**src/rtl/fifo_rd_stream.sv**
```systemverilog
// Read-side drain stage behind the synchronous FIFO: issues reads, absorbs
// the registered FIFO output into a 2-entry skid buffer, streams it out.
module fifo_rd_stream #(
   parameter int FIFO_WIDTH = 16,
   parameter int CNT_WIDTH  = 16
) (
   input  logic                  clk,
   input  logic                  rst_n,
   input  logic                  enable,
   input  logic                  fifo_empty,
   input  logic [FIFO_WIDTH-1:0] fifo_data_out,
   input  logic                  fifo_underflow,
   output logic                  fifo_rd_en,
   output logic                  m_valid,
   output logic [FIFO_WIDTH-1:0] m_data,
   input  logic                  m_ready,
   output logic                  busy,
   output logic [CNT_WIDTH-1:0]  drained_cnt,
   output logic                  underflow_err,
   input  logic                  clr_err
);

   typedef enum logic [1:0] {
      IDLE  = 2'd0,
      RUN   = 2'd1,
      DRAIN = 2'd2
   } state_t;

   state_t                state, state_nxt;
   logic [1:0]            occ, occ_nxt;
   logic                  inflight, inflight_nxt;
   logic [FIFO_WIDTH-1:0] buf0, buf1;
   logic [FIFO_WIDTH-1:0] buf0_nxt, buf1_nxt;
   logic                  pop, capture;
   logic [1:0]            level;
   logic                  settle;

   assign m_valid = (occ != 2'd0);
   assign m_data  = buf0;
   assign busy    = (state != IDLE);
   assign pop     = m_valid && m_ready;
   assign capture = inflight;

   // Occupancy after this edge, before counting a read issued now.
   assign level = 2'(occ + {1'b0, inflight} - {1'b0, pop});

   assign fifo_rd_en   = enable && !fifo_empty && (level < 2'd2);
   assign inflight_nxt = fifo_rd_en;
   assign occ_nxt      = 2'(occ + {1'b0, capture} - {1'b0, pop});

   always_comb begin
      buf0_nxt = buf0;
      buf1_nxt = buf1;
      case ({pop, capture})
         2'b01: begin
            if (occ == 2'd0) buf0_nxt = fifo_data_out;
            else             buf1_nxt = fifo_data_out;
         end
         2'b10: buf0_nxt = buf1;
         2'b11: begin
            if (occ == 2'd1) begin
               buf0_nxt = fifo_data_out;
            end else begin
               buf0_nxt = buf1;
               buf1_nxt = fifo_data_out;
            end
         end
         default: ;
      endcase
   end

   // Nothing buffered or in flight after this edge, and no reason to read.
   assign settle = (occ_nxt == 2'd0) && !inflight_nxt
                   && (fifo_empty || !enable);

   always_comb begin
      state_nxt = state;
      case (state)
         IDLE: begin
            if (fifo_rd_en) state_nxt = RUN;
         end
         RUN: begin
            if (settle)       state_nxt = IDLE;
            else if (!enable) state_nxt = DRAIN;
         end
         DRAIN: begin
            if (settle)      state_nxt = IDLE;
            else if (enable) state_nxt = RUN;
         end
         default: state_nxt = IDLE;
      endcase
   end

   always_ff @(posedge clk or negedge rst_n) begin
      if (!rst_n) begin
         state    <= IDLE;
         occ      <= 2'd0;
         inflight <= 1'b0;
         buf0     <= '0;
         buf1     <= '0;
      end else begin
         state    <= state_nxt;
         occ      <= occ_nxt;
         inflight <= inflight_nxt;
         buf0     <= buf0_nxt;
         buf1     <= buf1_nxt;
      end
   end

   always_ff @(posedge clk or negedge rst_n) begin
      if (!rst_n) begin
         drained_cnt   <= '0;
         underflow_err <= 1'b0;
      end else begin
         if (pop && (drained_cnt != {CNT_WIDTH{1'b1}}))
            drained_cnt <= drained_cnt + 1'b1;
         if (fifo_underflow)
            underflow_err <= 1'b1;
         else if (clr_err)
            underflow_err <= 1'b0;
      end
   end

endmodule

```
**config.mk**
```make
export PLATFORM = asap7
export DESIGN_NAME = fifo_rd_stream
export DESIGN_NICKNAME = d
export VERILOG_FILES = /design/src/rtl/fifo_rd_stream.sv
export SDC_FILE = /design/constraint.sdc
export NUM_CORES = 1
export LEC_CHECK = 0
export ABC_AREA = 0
export BUFFER_PORTS_ARGS = -buffer_cell BUFx2_ASAP7_75t_R
export CAP_MARGIN = 40
export CORE_MARGIN = 1.5
export CORE_UTILIZATION = 40
export CORNER = TC
export CTS_BUF_LIST = BUFx4_ASAP7_75t_R BUFx8_ASAP7_75t_R
export DETAILED_ROUTE_END_ITERATION = 16
export PLACE_DENSITY = 0.62
export SLEW_MARGIN = 20
export SYNTH_ARGS = -nofsm -noshare
export SYNTH_HDL_FRONTEND = slang
export SYNTH_SLANG_ARGS = --single-unit
```
**constraint.sdc**
```tcl
# times in ps, capacitances in fF
create_clock -name clk -period 320 [get_ports clk]
set_input_delay 32 -clock clk [delete_from_list [all_inputs] [get_ports clk]]
set_output_delay 32 -clock clk [all_outputs]
set_load 2 [all_outputs]
```
# Yosys cells after proc, flatten, opt, wreduce, memory -nomap -nowiden
# Index checks and enable logic that the tools add are counted.
[word_totals]
ff_bits = 54
latchBits = 0
mem_bits_rw = 0
romBits = 0
in_bits = 23
out_inout_bits = 36
mem_count = 0
[op_classes]
add_sub_neg = 3
multipliers = 0
div_mod_pow = 0
order_cmp = 1
eq_ne = 13
shift = 0
muxes = 14
bitwise_logic = 0
n_reduce_logical = 21
[op_table]
columns = ["op", "count"]
rows = [
  ["16-bit 2-to-1 mux", 4],
  ["16-bit one-hot mux with 3 select lines", 1],
  ["16-bit one-hot mux with 2 select lines", 1],
  ["16-bit by 1-bit adder with 16-bit output, second input constant", 1],
  ["16-bit inequality test, second input constant", 1],
  ["2-bit 2-to-1 mux", 5],
  ["2-bit inequality test, second input constant", 4],
  ["2-bit nonzero test", 4],
  ["2-bit by 1-bit equality test with 1-bit output, second input constant", 3],
  ["2-bit equality test, second input constant", 3],
  ["1-bit logical AND", 6],
  ["2-bit logical NOT", 3],
  ["3-bit inequality test, second input constant", 2],
  ["2-bit one-hot mux with 3 select lines", 1],
  ["3-bit AND reduction", 2],
  ["1-bit logical NOT", 3],
  ["3-bit nonzero test", 1],
  ["2-bit by 1-bit adder with 2-bit output", 1],
  ["2-bit < comparator, second input constant", 1],
  ["1-bit 2-to-1 mux", 2],
  ["2-bit AND reduction", 1],
  ["2-bit by 1-bit subtractor with 2-bit output", 1],
  ["1-bit logical OR", 1],
]

# Depth between registers and ports, before layout
# Gate-level depths: netlist (run 1).
[logic_depth]
ltp_word = 10
mapped_depth = 7
mapped_depth_nobuf = 5

# Worst setup path after synthesis (run 1)
# No wires, ideal clock.
[synth_timing]
path_type = "flip-flop to flip-flop"
start = "register drained_cnt[1]"
end = "register drained_cnt[9]"
arrival_ps = 260.3
required_time_ps = 293.3
path_slack_ps = 33.0
stages_incl_launch_ff = 6
path_buffers = 0
period_less_slack_ps = 287.0
path_cell_list = "DFFASRHQNx1 OR4x1 OR4x1 OR3x2 OR3x1 XNOR2x1"
[synth_via]
elab_chain_cells = 2
word_cells_on_any_way = 3
[synth_rtl]
columns = ["item", "line", "source"]
rows = [
  ["start: declaration", "18", "output logic [CNT_WIDTH-1:0] drained_cnt,"],
  ["start signal: assignment", "116", "drained_cnt <= drained_cnt + 1'b1;"],
  ["branches (longest 2 deep; another with 16-bit by 1-bit adder with 16-bit output)", "n/a", ""],
]
# Several ways; the timed one is not identified.
# A chain may end at the register's enable or synchronous reset.

# Worst setup path in the final report (run 1)
[layout_timing]
start = "register occ[0]"
end = "output port fifo_rd_en"
[layout_via]
elab_chain_cells = 5
word_cells_on_any_way = 6
[layout_rtl]
columns = ["item", "line", "source"]
rows = [
  ["start: declaration", "30", "logic [1:0] occ, occ_nxt;"],
  ["start signal: assignment", "103", "occ <= occ_nxt;"],
  ["branches (longest 2 deep; another with 2-bit by 1-bit adder with 2-bit output)", "n/a", ""],
  ["2-bit by 1-bit subtractor with 2-bit output *", "45", "assign level = 2'(occ + {1'b0, inflight} - {1'b0, pop});"],
  ["2-bit < comparator *", "47", "assign fifo_rd_en = enable && !fifo_empty && (level < 2'd2);"],
  ["1-bit logical AND *", "47", ""],
  ["end: declaration", "13", "output logic fifo_rd_en,"],
]
# Mark *: on every way between the ends.

==> results of run 1 <==
-- power groups by stage --
| stage | registers [mW] | clock network (mW) | logic [mW] |
|---|---|---|---|
| floorplan | 0.371 | 0 | 0.304 |
| global placement | 0.379 | 0 | 0.391 |
| detailed placement | 0.380 | 0 | 0.395 |
| CTS | 0.370 | 0.104 | 0.412 |
| global route | 0.376 | 0.109 | 0.436 |
| finish | 0.370 | 0.101 | 0.411 |
-- flip-flops by register name, summed over array words and instances (netlist names) --
signal and count:
occ 2, underflow_err 1, capture 1, state 2, m_data 16, drained_cnt 16
buf1 16
-- worst min path at each step --
stage                   startpoint       endpoint  slack (ps)  cells past startpoint
global placement    fifo_underflow  underflow_err          55                      2
detailed placement  fifo_underflow  underflow_err          55                      2
global route                 rst_n     m_data[15]           1                      2
CTS                     fifo_empty        capture           2                      3
finish                       rst_n      m_data[4]         0.1                      2
floorplan                    rst_n        buf1[0]          11                      0
-- per-stage QoR --
stage	hold slack, ps	TNS [ps]
floorplan	10.8	0
global placement	54.7	0
detailed placement	55.1	0
CTS	1.90	0
global route	1.19	-1.70
finish	0.129	0
-- logic make-up after synthesis --
group           after synthesis
simple gates                 87
xor+xnor                     13
other cells                   1
buf+inv                      68
compound gates               63
flops                        54
-- per-layer routing --
layer | track usage (%) | up-vias
M7 | 0 | -
M4 | 2.31 | 30
M1 | - | 1122
M3 | 11.6 | 112
M6 | 0 | 0
M5 | 1.74 | 0
M2 | 11.8 | 1514
-- worst register-to-register path, delay by kind of cell, from the launching register on --
kind	cells	stage delay (ps)
AND/OR/NAND/NOR	4	176
XOR/XNOR	1	28
flip-flops	1	72
-- cells in the final DEF, fill, tap and decap left out, drive strengths merged --
cell type / n
BUF: 99
INV: 57
DFFASRHQN: 54
TIEHI: 54
AO21: 50
NOR2: 37
AND3: 21
XNOR2: 13
NAND2: 6
OAI21: 6
AND2: 6
OR3: 6
OR4: 5
OA211: 3
OR5: 3
OA21: 2
AOI21: 2
OR2: 1
NOR3: 1
AND4: 1
-- what timing repair did --
| action | CTS | global route |
|---|---|---|
| hold endpoints to repair | 18 | 22 |
| gates resized for setup | 0 | 2 |
| hold buffers | 19 | 1 |
| pin swaps | 0 | 4 |
| endpoints found under the setup margin | 1 | 1 |
| setup buffers | 5 | 2 |
| cloned | 0 | 0 |
-- final cells by class --
type	count	area [um2]
clock inverters	1	0.0729
clock buffers	6	0.685
multi-input cells	163	16.0
flip-flops and latches	54	20.5
tie cells	54	2.36
well taps	72	2.10
repair buffers	93	7.45
fillers	541	45.0
inverters	56	2.45
==> run summary, run 1 <==
outcome: completed
utilization after layout: 53.4%
DR WL/cell: 1.52 um
XOR/XNOR Fraction of Synth Area: 5.42%
total power: 881 uW
flop2flop setup slack: 31 ps
Top Layer Used: M5
n_diodes: 0
CP Capture Type: output port
register bit total from synthesis: 54
post-synth cell types: 24
Area contributors post-synth: DFFASRHQNx1 51%, AO21x1 11%, NOR2x1 8.1%
Top-Level Pins: 59
GP Congestion: 0.527
dominant synthesized flop cell: DFFASRHQNx1
Routed Antenna Nets: 0
FF-to-FF path depth: 5
post-synthesis adder-cell area fraction: 0%
chip width: 13.0 um
Internal Pwr Total: 554 uW
CP Depth: 5
area share of and/or/nand/nor cells after synthesis: 19.9%
num rows: 36
clock transition at the registers of the reported paths: 28 ps
Via density: 5.57
Clk pwr share: 11.4%
# port buffers: 58
CTS H-tree lvls: 2
main combinational cell family by area after synthesis: simple AND/OR/NAND/NOR gates
worst setup slack after layout: 11.2 ps
CTS root buf: BUFx4
chip height: 13.0 um
Worst Path Class, Setup: reg2out
Max Cap Violations: 0
Worst-Skew Late Latency: 59 ps
crit-path max FO: 4
RSZ-0062 raised after global routing: yes
most common cell in the netlist: INVx1
1st-iter DRT viols: 83
routed via count: 2778
Synth Instances: 286
sequential-to-total area share from yosys stat: 51.4%
core region area: 96.6 um2
DRT Wirelength: 760 um
Fin Clk Skew: 3.64 ps
biggest area consumer among synthesized cells: DFFASRHQNx1
WP buf/inv: 1
crit path to: fifo_rd_en
hpwl dp: 531 um
Max stage delay on crit path: 74 ps
post-route cell area: 51.5 um2
Reg power frac: 42.0%
largest net degree at the start of global routing: 55
Cell Area, Placed: 48.2 um2
post-route minimum period: 309 ps
family with the most delay on the worst path: simple AND/OR/NAND/NOR gates
R2R Path End: drained_cnt[2]
post-synthesis instance area: 39.8 um2
fraction of layout instances using a drive strength above 1: 28.3%
final setup vio count: 0
Hold Violations, Final: 0
worst min path class: in2async
worst vdd ir: 5.04 mV
CTS tree: built
Layout area overhead: 29.4%
ys async rst share: 100%
Critical Path RT: 288 ps
M4 wire len: 59 um
sw power: 327 uW
LEAKAGE: 33.9 nW
post-place setup slack: 30.8 ps
switching power share of the total: 37.1%
Initial Util: 41.2%
maximum clock path buffer count: 2
fmax: 3240 MHz
Final period util: 96.5%
total gr overflow: 0
pins over their slew limit: 0
first-pass GRT wire length: 1240 um
Setup crit start: occ[0]
Slew @ Worst Pin: 125 ps
post-synthesis compound-gate area fraction: 14.7%
Post-route DRC: 0
FF-to-FF Start: drained_cnt[2]
Avg Cell Area, Syn: 0.139 um2
placed cells: 463
fin nets: 450
CTS sink count: 54
share of the synthesized area in the top cell type: 51.4%
post-route insts no fill: 499
DR pass1 iterations: 4
arrival time at the worst endpoint: 277 ps
cells along the critical path: OR4x1, OA211x2, NOR2x1, AND2x2, BUFx6f
most frequent cells after synthesis: 56 x INVx1, 54 x DFFASRHQNx1, 50 x AO21x1
synth warn: 1
crit path launch type: flop
Logic pwr share: 46.6%
die area: 168 um2
number of global-route vias before repair: 2755
Slew HR: 61.1%
Pwr per Cell Area: 17100 nW/um2
GR Util All Layers: 5.60%
Num CTS Buffers: 5
routed wl M3: 364 um
WL M2: 307 um
Max stage delay cell, worst path: DFFASRHQNx1
Note: power is estimated with default switching activity, not from simulation.
==> inputs of run 2 (changes only) <==
--- a/config.mk
+++ b/config.mk
@@ -13,7 +13,8 @@
 export CORNER = TC
 export CTS_BUF_LIST = BUFx4_ASAP7_75t_R BUFx8_ASAP7_75t_R
 export DETAILED_ROUTE_END_ITERATION = 16
-export PLACE_DENSITY = 0.62
+export PLACE_DENSITY = 0.68
+export REMOVE_ABC_BUFFERS = 1
 export SLEW_MARGIN = 20
 export SYNTH_ARGS = -nofsm -noshare
 export SYNTH_HDL_FRONTEND = slang
==> run 2 against run 1 <==
- utilization shrank 0.12 points
- critical endpoint unchanged
- combinational power is essentially flat
- clock skew shrank 0.20 ps
- critical path depth is the same
- register-to-register slack is essentially flat
- fmax is essentially flat
- global-route usage grew 0.094 points
- sequential share of layout area grew 0.090 points
- sequential power is essentially flat
- via count grew 1.8%
- critical path type unchanged
==> run summary, run 2 (synthesis results as in run 1) <==
CTS H-tree lvls: 2
worst setup slack after layout: 11.1 ps
placed cells: 463
Worst-Skew Late Latency: 58 ps
Num CTS Buffers: 5
post-route minimum period: 309 ps
DR WL/cell: 1.51 um
Max Cap Violations: 0
fraction of layout instances using a drive strength above 1: 28.2%
Slew HR: 55.3%
worst min path class: in2async
die area: 168 um2
post-route insts no fill: 498
routed via count: 2827
Resize count post-CTS: 0
number of global-route vias before repair: 2791
fin nets: 448
1st-iter DRT viols: 91
first-pass GRT wire length: 1280 um
Cell Area, Placed: 48.1 um2
FF-to-FF path depth: 5
Routed Antenna Nets: 0
clock transition at the registers of the reported paths: 28 ps
outcome: completed
utilization after layout: 53.2%
arrival time at the worst endpoint: 277 ps
crit-path max FO: 4
CTS sink count: 54
Post-route DRC: 0
hpwl dp: 536 um
Layout area overhead: 29.1%
RSZ-0062 raised after global routing: no
Hold Violations, Final: 0
maximum clock path buffer count: 2
chip height: 13.0 um
FF-to-FF Start: drained_cnt[2]
GP Congestion: 0.513
chip width: 13.0 um
Sum Neg Setup Slack: 0 ps
Logic pwr share: 46.2%
worst vdd ir: 5.00 mV
R2R Path End: drained_cnt[2]
Reg power frac: 41.8%
total gr overflow: 0
Fin Clk Skew: 3.44 ps
switching power share of the total: 36.8%
crit path launch type: flop
Final period util: 96.5%
CTS tree: built
CP Capture Type: output port
GR Util All Layers: 5.69%
DRT Wirelength: 750 um
num rows: 36
DR pass1 iterations: 2
# port buffers: 58
fmax: 3240 MHz
Min Hold Slack: 3.25 ps
Internal Pwr Total: 557 uW
n_diodes: 0
final-layout fill cell count: 548
LEAKAGE: 33.5 nW
Via density: 5.68
Slew @ Worst Pin: 143 ps
most frequent cells in the layout: 79 x BUFx2, 56 x INVx1, 54 x DFFASRHQNx1, 54 x TIEHIx1, 50 x AO21x1
Clk pwr share: 12.0%
post-route cell area: 51.4 um2
total power: 882 uW
sw power: 324 uW
CTS root buf: BUFx4
core region area: 96.6 um2
Critical Path RT: 288 ps
largest net degree at the start of global routing: 55
pins over their slew limit: 0
final setup vio count: 0
commonest non-fill, non-tap cell in the layout: BUFx2
Worst Path Class, Setup: reg2out
Top-Level Pins: 59
post-place setup slack: 33.3 ps
flop2flop setup slack: 30 ps
Pwr per Cell Area: 17100 nW/um2
Initial Util: 41.2%
## run 2: layer usage
metal  GRT usage [%]  wire length [um]  vias to the layer above
M2              12.7               302                     1513
M5              1.59                24                        0
M4              2.62                83                       28
M1                 -                 -                     1121
M6                 0                 0                        0
M7                 0                 0                        -
M3              11.0               339                      165
## run 2: area by class of cell
class,count,area [um2],share of cell area (%)
sequential,54,20.5,39.8
multi-input combinational,163,16.0,31.0
timing repair buffer,91,7.25,14.1
inverter,56,2.45,4.76
tie,54,2.36,4.59
tap,72,2.10,4.08
clock buffer,7,0.787,1.53
clock inverter,1,0.0583,0.113
## run 2: power by group through the flow
stage / Clock [mW] / Combinational [mW] / Sequential [mW]
global route: 0.113 / 0.435 / 0.375
floorplan: 0 / 0.287 / 0.375
global placement: 0 / 0.392 / 0.378
CTS: 0.108 / 0.411 / 0.369
finish: 0.105 / 0.408 / 0.368
detailed placement: 0 / 0.396 / 0.379
## run 2: critical path, cell delays in order, from the launching register on
cell	delay, ps
DFFASRHQNx1	74
OR4x1	43
OA211x2	41
NOR2x1	15
AND2x2	24
BUFx2	22
## run 2: timing repair
item | CTS | global route
hold buffers | 19 | 2
setup endpoints to repair | 1 | 0
endpoints found under the hold margin | 18 | 12
setup buffers | 4 | 0
## run 2: how the worst max path moves through the flow
stage / from / to / slack (ps) / cells after the start
after floorplan: occ[0] / m_data[0] / 24 / 5
after global placement: drained_cnt[2] / drained_cnt[9] / 36 / 5
after detailed placement: drained_cnt[2] / drained_cnt[11] / 33 / 5
after CTS: occ[1] / fifo_rd_en / 12 / 5
after global routing: occ[1] / fifo_rd_en / 4 / 5
final: occ[1] / fifo_rd_en / 11 / 5
==> inputs of run 3 (changes only) <==
--- a/config.mk
+++ b/config.mk
@@ -13,6 +13,7 @@
 export CORNER = TC
 export CTS_BUF_LIST = BUFx4_ASAP7_75t_R BUFx8_ASAP7_75t_R
 export DETAILED_ROUTE_END_ITERATION = 16
+export MAX_ROUTING_LAYER = M5
 export PLACE_DENSITY = 0.68
 export REMOVE_ABC_BUFFERS = 1
 export SLEW_MARGIN = 20
==> constraint.sdc (replaced) <==
# times in ps, capacitances in fF
create_clock -name clk -period 315 [get_ports clk]
set_input_delay 31.5 -clock clk [delete_from_list [all_inputs] [get_ports clk]]
set_output_delay 31.5 -clock clk [all_outputs]
set_load 2 [all_outputs]
==> run 3 against run 2 <==
- the run now ends with negative setup slack unresolved
- routed wire length rose by 1.6%
- first-iteration DRC count fell by 22%
- total power rose by 3.0%
- global-route usage rose by 1.7 points
- via count fell by 0.25%
- combinational power rose by 4%
- flip-flop and latch count did not move
- clock-buffer cell count fell by 1
- hold slack improved by 3.7 ps
- cell area rose by 1.3%
- clock skew rose by 0.75 ps
- critical path depth rose by 1
- critical endpoint unchanged
- largest cell class unchanged
==> run summary, run 3 (synthesis results as in run 1) <==
outcome: finished with violations
failing checks: negative setup slack
worst setup slack after layout: -4.20 ps
num rows: 36
flop2flop setup slack: 23 ps
FF-to-FF path depth: 7
Hold Path Sink: buf1[8]
M3 usage: 10.9%
Initial Util: 41.2%
total gr overflow: 0
worst hold path startpoint: fifo_data_out[8]
chip width: 13.0 um
worst vdd ir: 5.07 mV
Critical Path RT: 284 ps
CTS tree: built
first-pass GRT wire length: 1270 um
worst min path class: in2reg
crit-path max FO: 4
Slew HR: 61.3%
M4 usage: 2.53%
1st-iter DRT viols: 71
commonest non-fill, non-tap cell in the layout: BUFx2
GR Util M2: 12.9%
Multi-input gate area: 16.0 um2
hpwl dp: 545 um
FF-to-FF Start: occ[1]
Post-route DRC: 0
Cell Area, Placed: 48.3 um2
CTS sink count: 54
clock transition at the registers of the reported paths: 30 ps
Pwr per Cell Area: 17400 nW/um2
GR Util All Layers: 7.39%
fraction of layout instances using a drive strength above 1: 29.2%
die area: 168 um2
core region area: 96.6 um2
R2R Path End: m_data[3]
Via density: 5.60
Layout area overhead: 30.8%
n_diodes: 0
Hold Violations, Final: 0
Min Hold Slack: 6.95 ps
placed cells: 464
DRT Wirelength: 762 um
Slew @ Worst Pin: 124 ps
Final period util: 101%
CP Capture Type: output port
Worst-Skew Late Latency: 59 ps
register area: 20.5 um2
Num CTS Buffers: 5
fin nets: 454
final-layout fill cell count: 532
Max Cap Violations: 0
chip height: 13.0 um
Fin Clk Skew: 4.19 ps
number of global-route vias before repair: 2731
total power: 908 uW
CTS root buf: BUFx4
LEAKAGE: 34.5 nW
busiest grt layer: M2
fmax: 3130 MHz
crit path launch type: flop
routed via count: 2820
final setup vio count: 1
Top-Level Pins: 59
Worst Path Class, Setup: reg2out
pins over their slew limit: 0
RSZ-0062 raised after global routing: yes
arrival time at the worst endpoint: 288 ps
post-route minimum period: 319 ps
maximum clock path buffer count: 2
# port buffers: 58
Routed Antenna Nets: 0
DR pass1 iterations: 4
most frequent cells in the layout: 79 x BUFx2, 56 x INVx1, 54 x DFFASRHQNx1, 54 x TIEHIx1, 50 x AO21x1
post-route insts no fill: 504
DR WL/cell: 1.51 um
CTS H-tree lvls: 2
post-route cell area: 52.1 um2
post-place setup slack: 25.8 ps
Min-Delay Path Depth: 3
largest net degree at the start of global routing: 55
GP Congestion: 0.555
==> run 3: how the worst max path moves through the flow <==
stage,start,endpoint,slack [ps],cells past startpoint
final,occ[0],fifo_rd_en,-4,6
after CTS,occ[0],fifo_rd_en,-5,6
after global placement,drained_cnt[2],drained_cnt[9],31,5
after global routing,occ[0],fifo_rd_en,-12,6
after detailed placement,drained_cnt[2],drained_cnt[11],26,5
after floorplan,occ[0],m_data[0],19,5
==> run 3: worst max-delay path: stages (launching register included) <==
cell and delay, ps:
DFFASRHQNx1 66, BUFx3 27, OR4x1 38, OA211x2 41, NOR2x1 15, AND2x2 25, BUFx6f 18
==> run 3: metal layers <==
metal	wire [um]	part of all wire, %	up-vias
M7	0	0	-
M6	0	0	0
M5	27	3.5	0
M4	65	8.5	30
M3	352	46	106
M2	316	41	1552
M1	-	-	1132
==> run 3: through the flow <==
step / util, % / setup TNS (ps)
after floorplan: - / 0
after global placement: 50.1 / 0
after detailed placement: 50.1 / 0
after CTS: 53.1 / -4.66
after global routing: 53.9 / -12.5
final: 53.9 / -4.20
==> run 3: final cells by class <==
| type | instances | area share (%) |
|---|---|---|
| tap | 72 | 4.03 |
| sequential | 54 | 39.3 |
| multi-input combinational | 163 | 30.6 |
| tie | 54 | 4.54 |
| inverter | 56 | 4.70 |
| clock inverter | 2 | 0.280 |
| clock buffer | 6 | 1.32 |
| timing repair buffer | 97 | 15.2 |
==> run 3: repair_timing <==
| action | CTS | global route |
|---|---|---|
| gates resized for setup | 2 | 0 |
| endpoints found under the hold margin | 18 | 13 |
| hold buffers | 19 | 3 |
| pin swaps | 3 | 1 |
| setup endpoints to repair | 1 | 1 |
| setup buffers | 7 | 1 |
==> run 3: report_power, final <==
| part | total (mW) | internal [mW] | switching, mW |
|---|---|---|---|
| Sequential | 0.375 | 0.309 | 0.0654 |
| Clock | 0.107 | 0.0420 | 0.0650 |
| Combinational | 0.426 | 0.219 | 0.207 |
| Total | 0.908 | 0.571 | 0.337 |
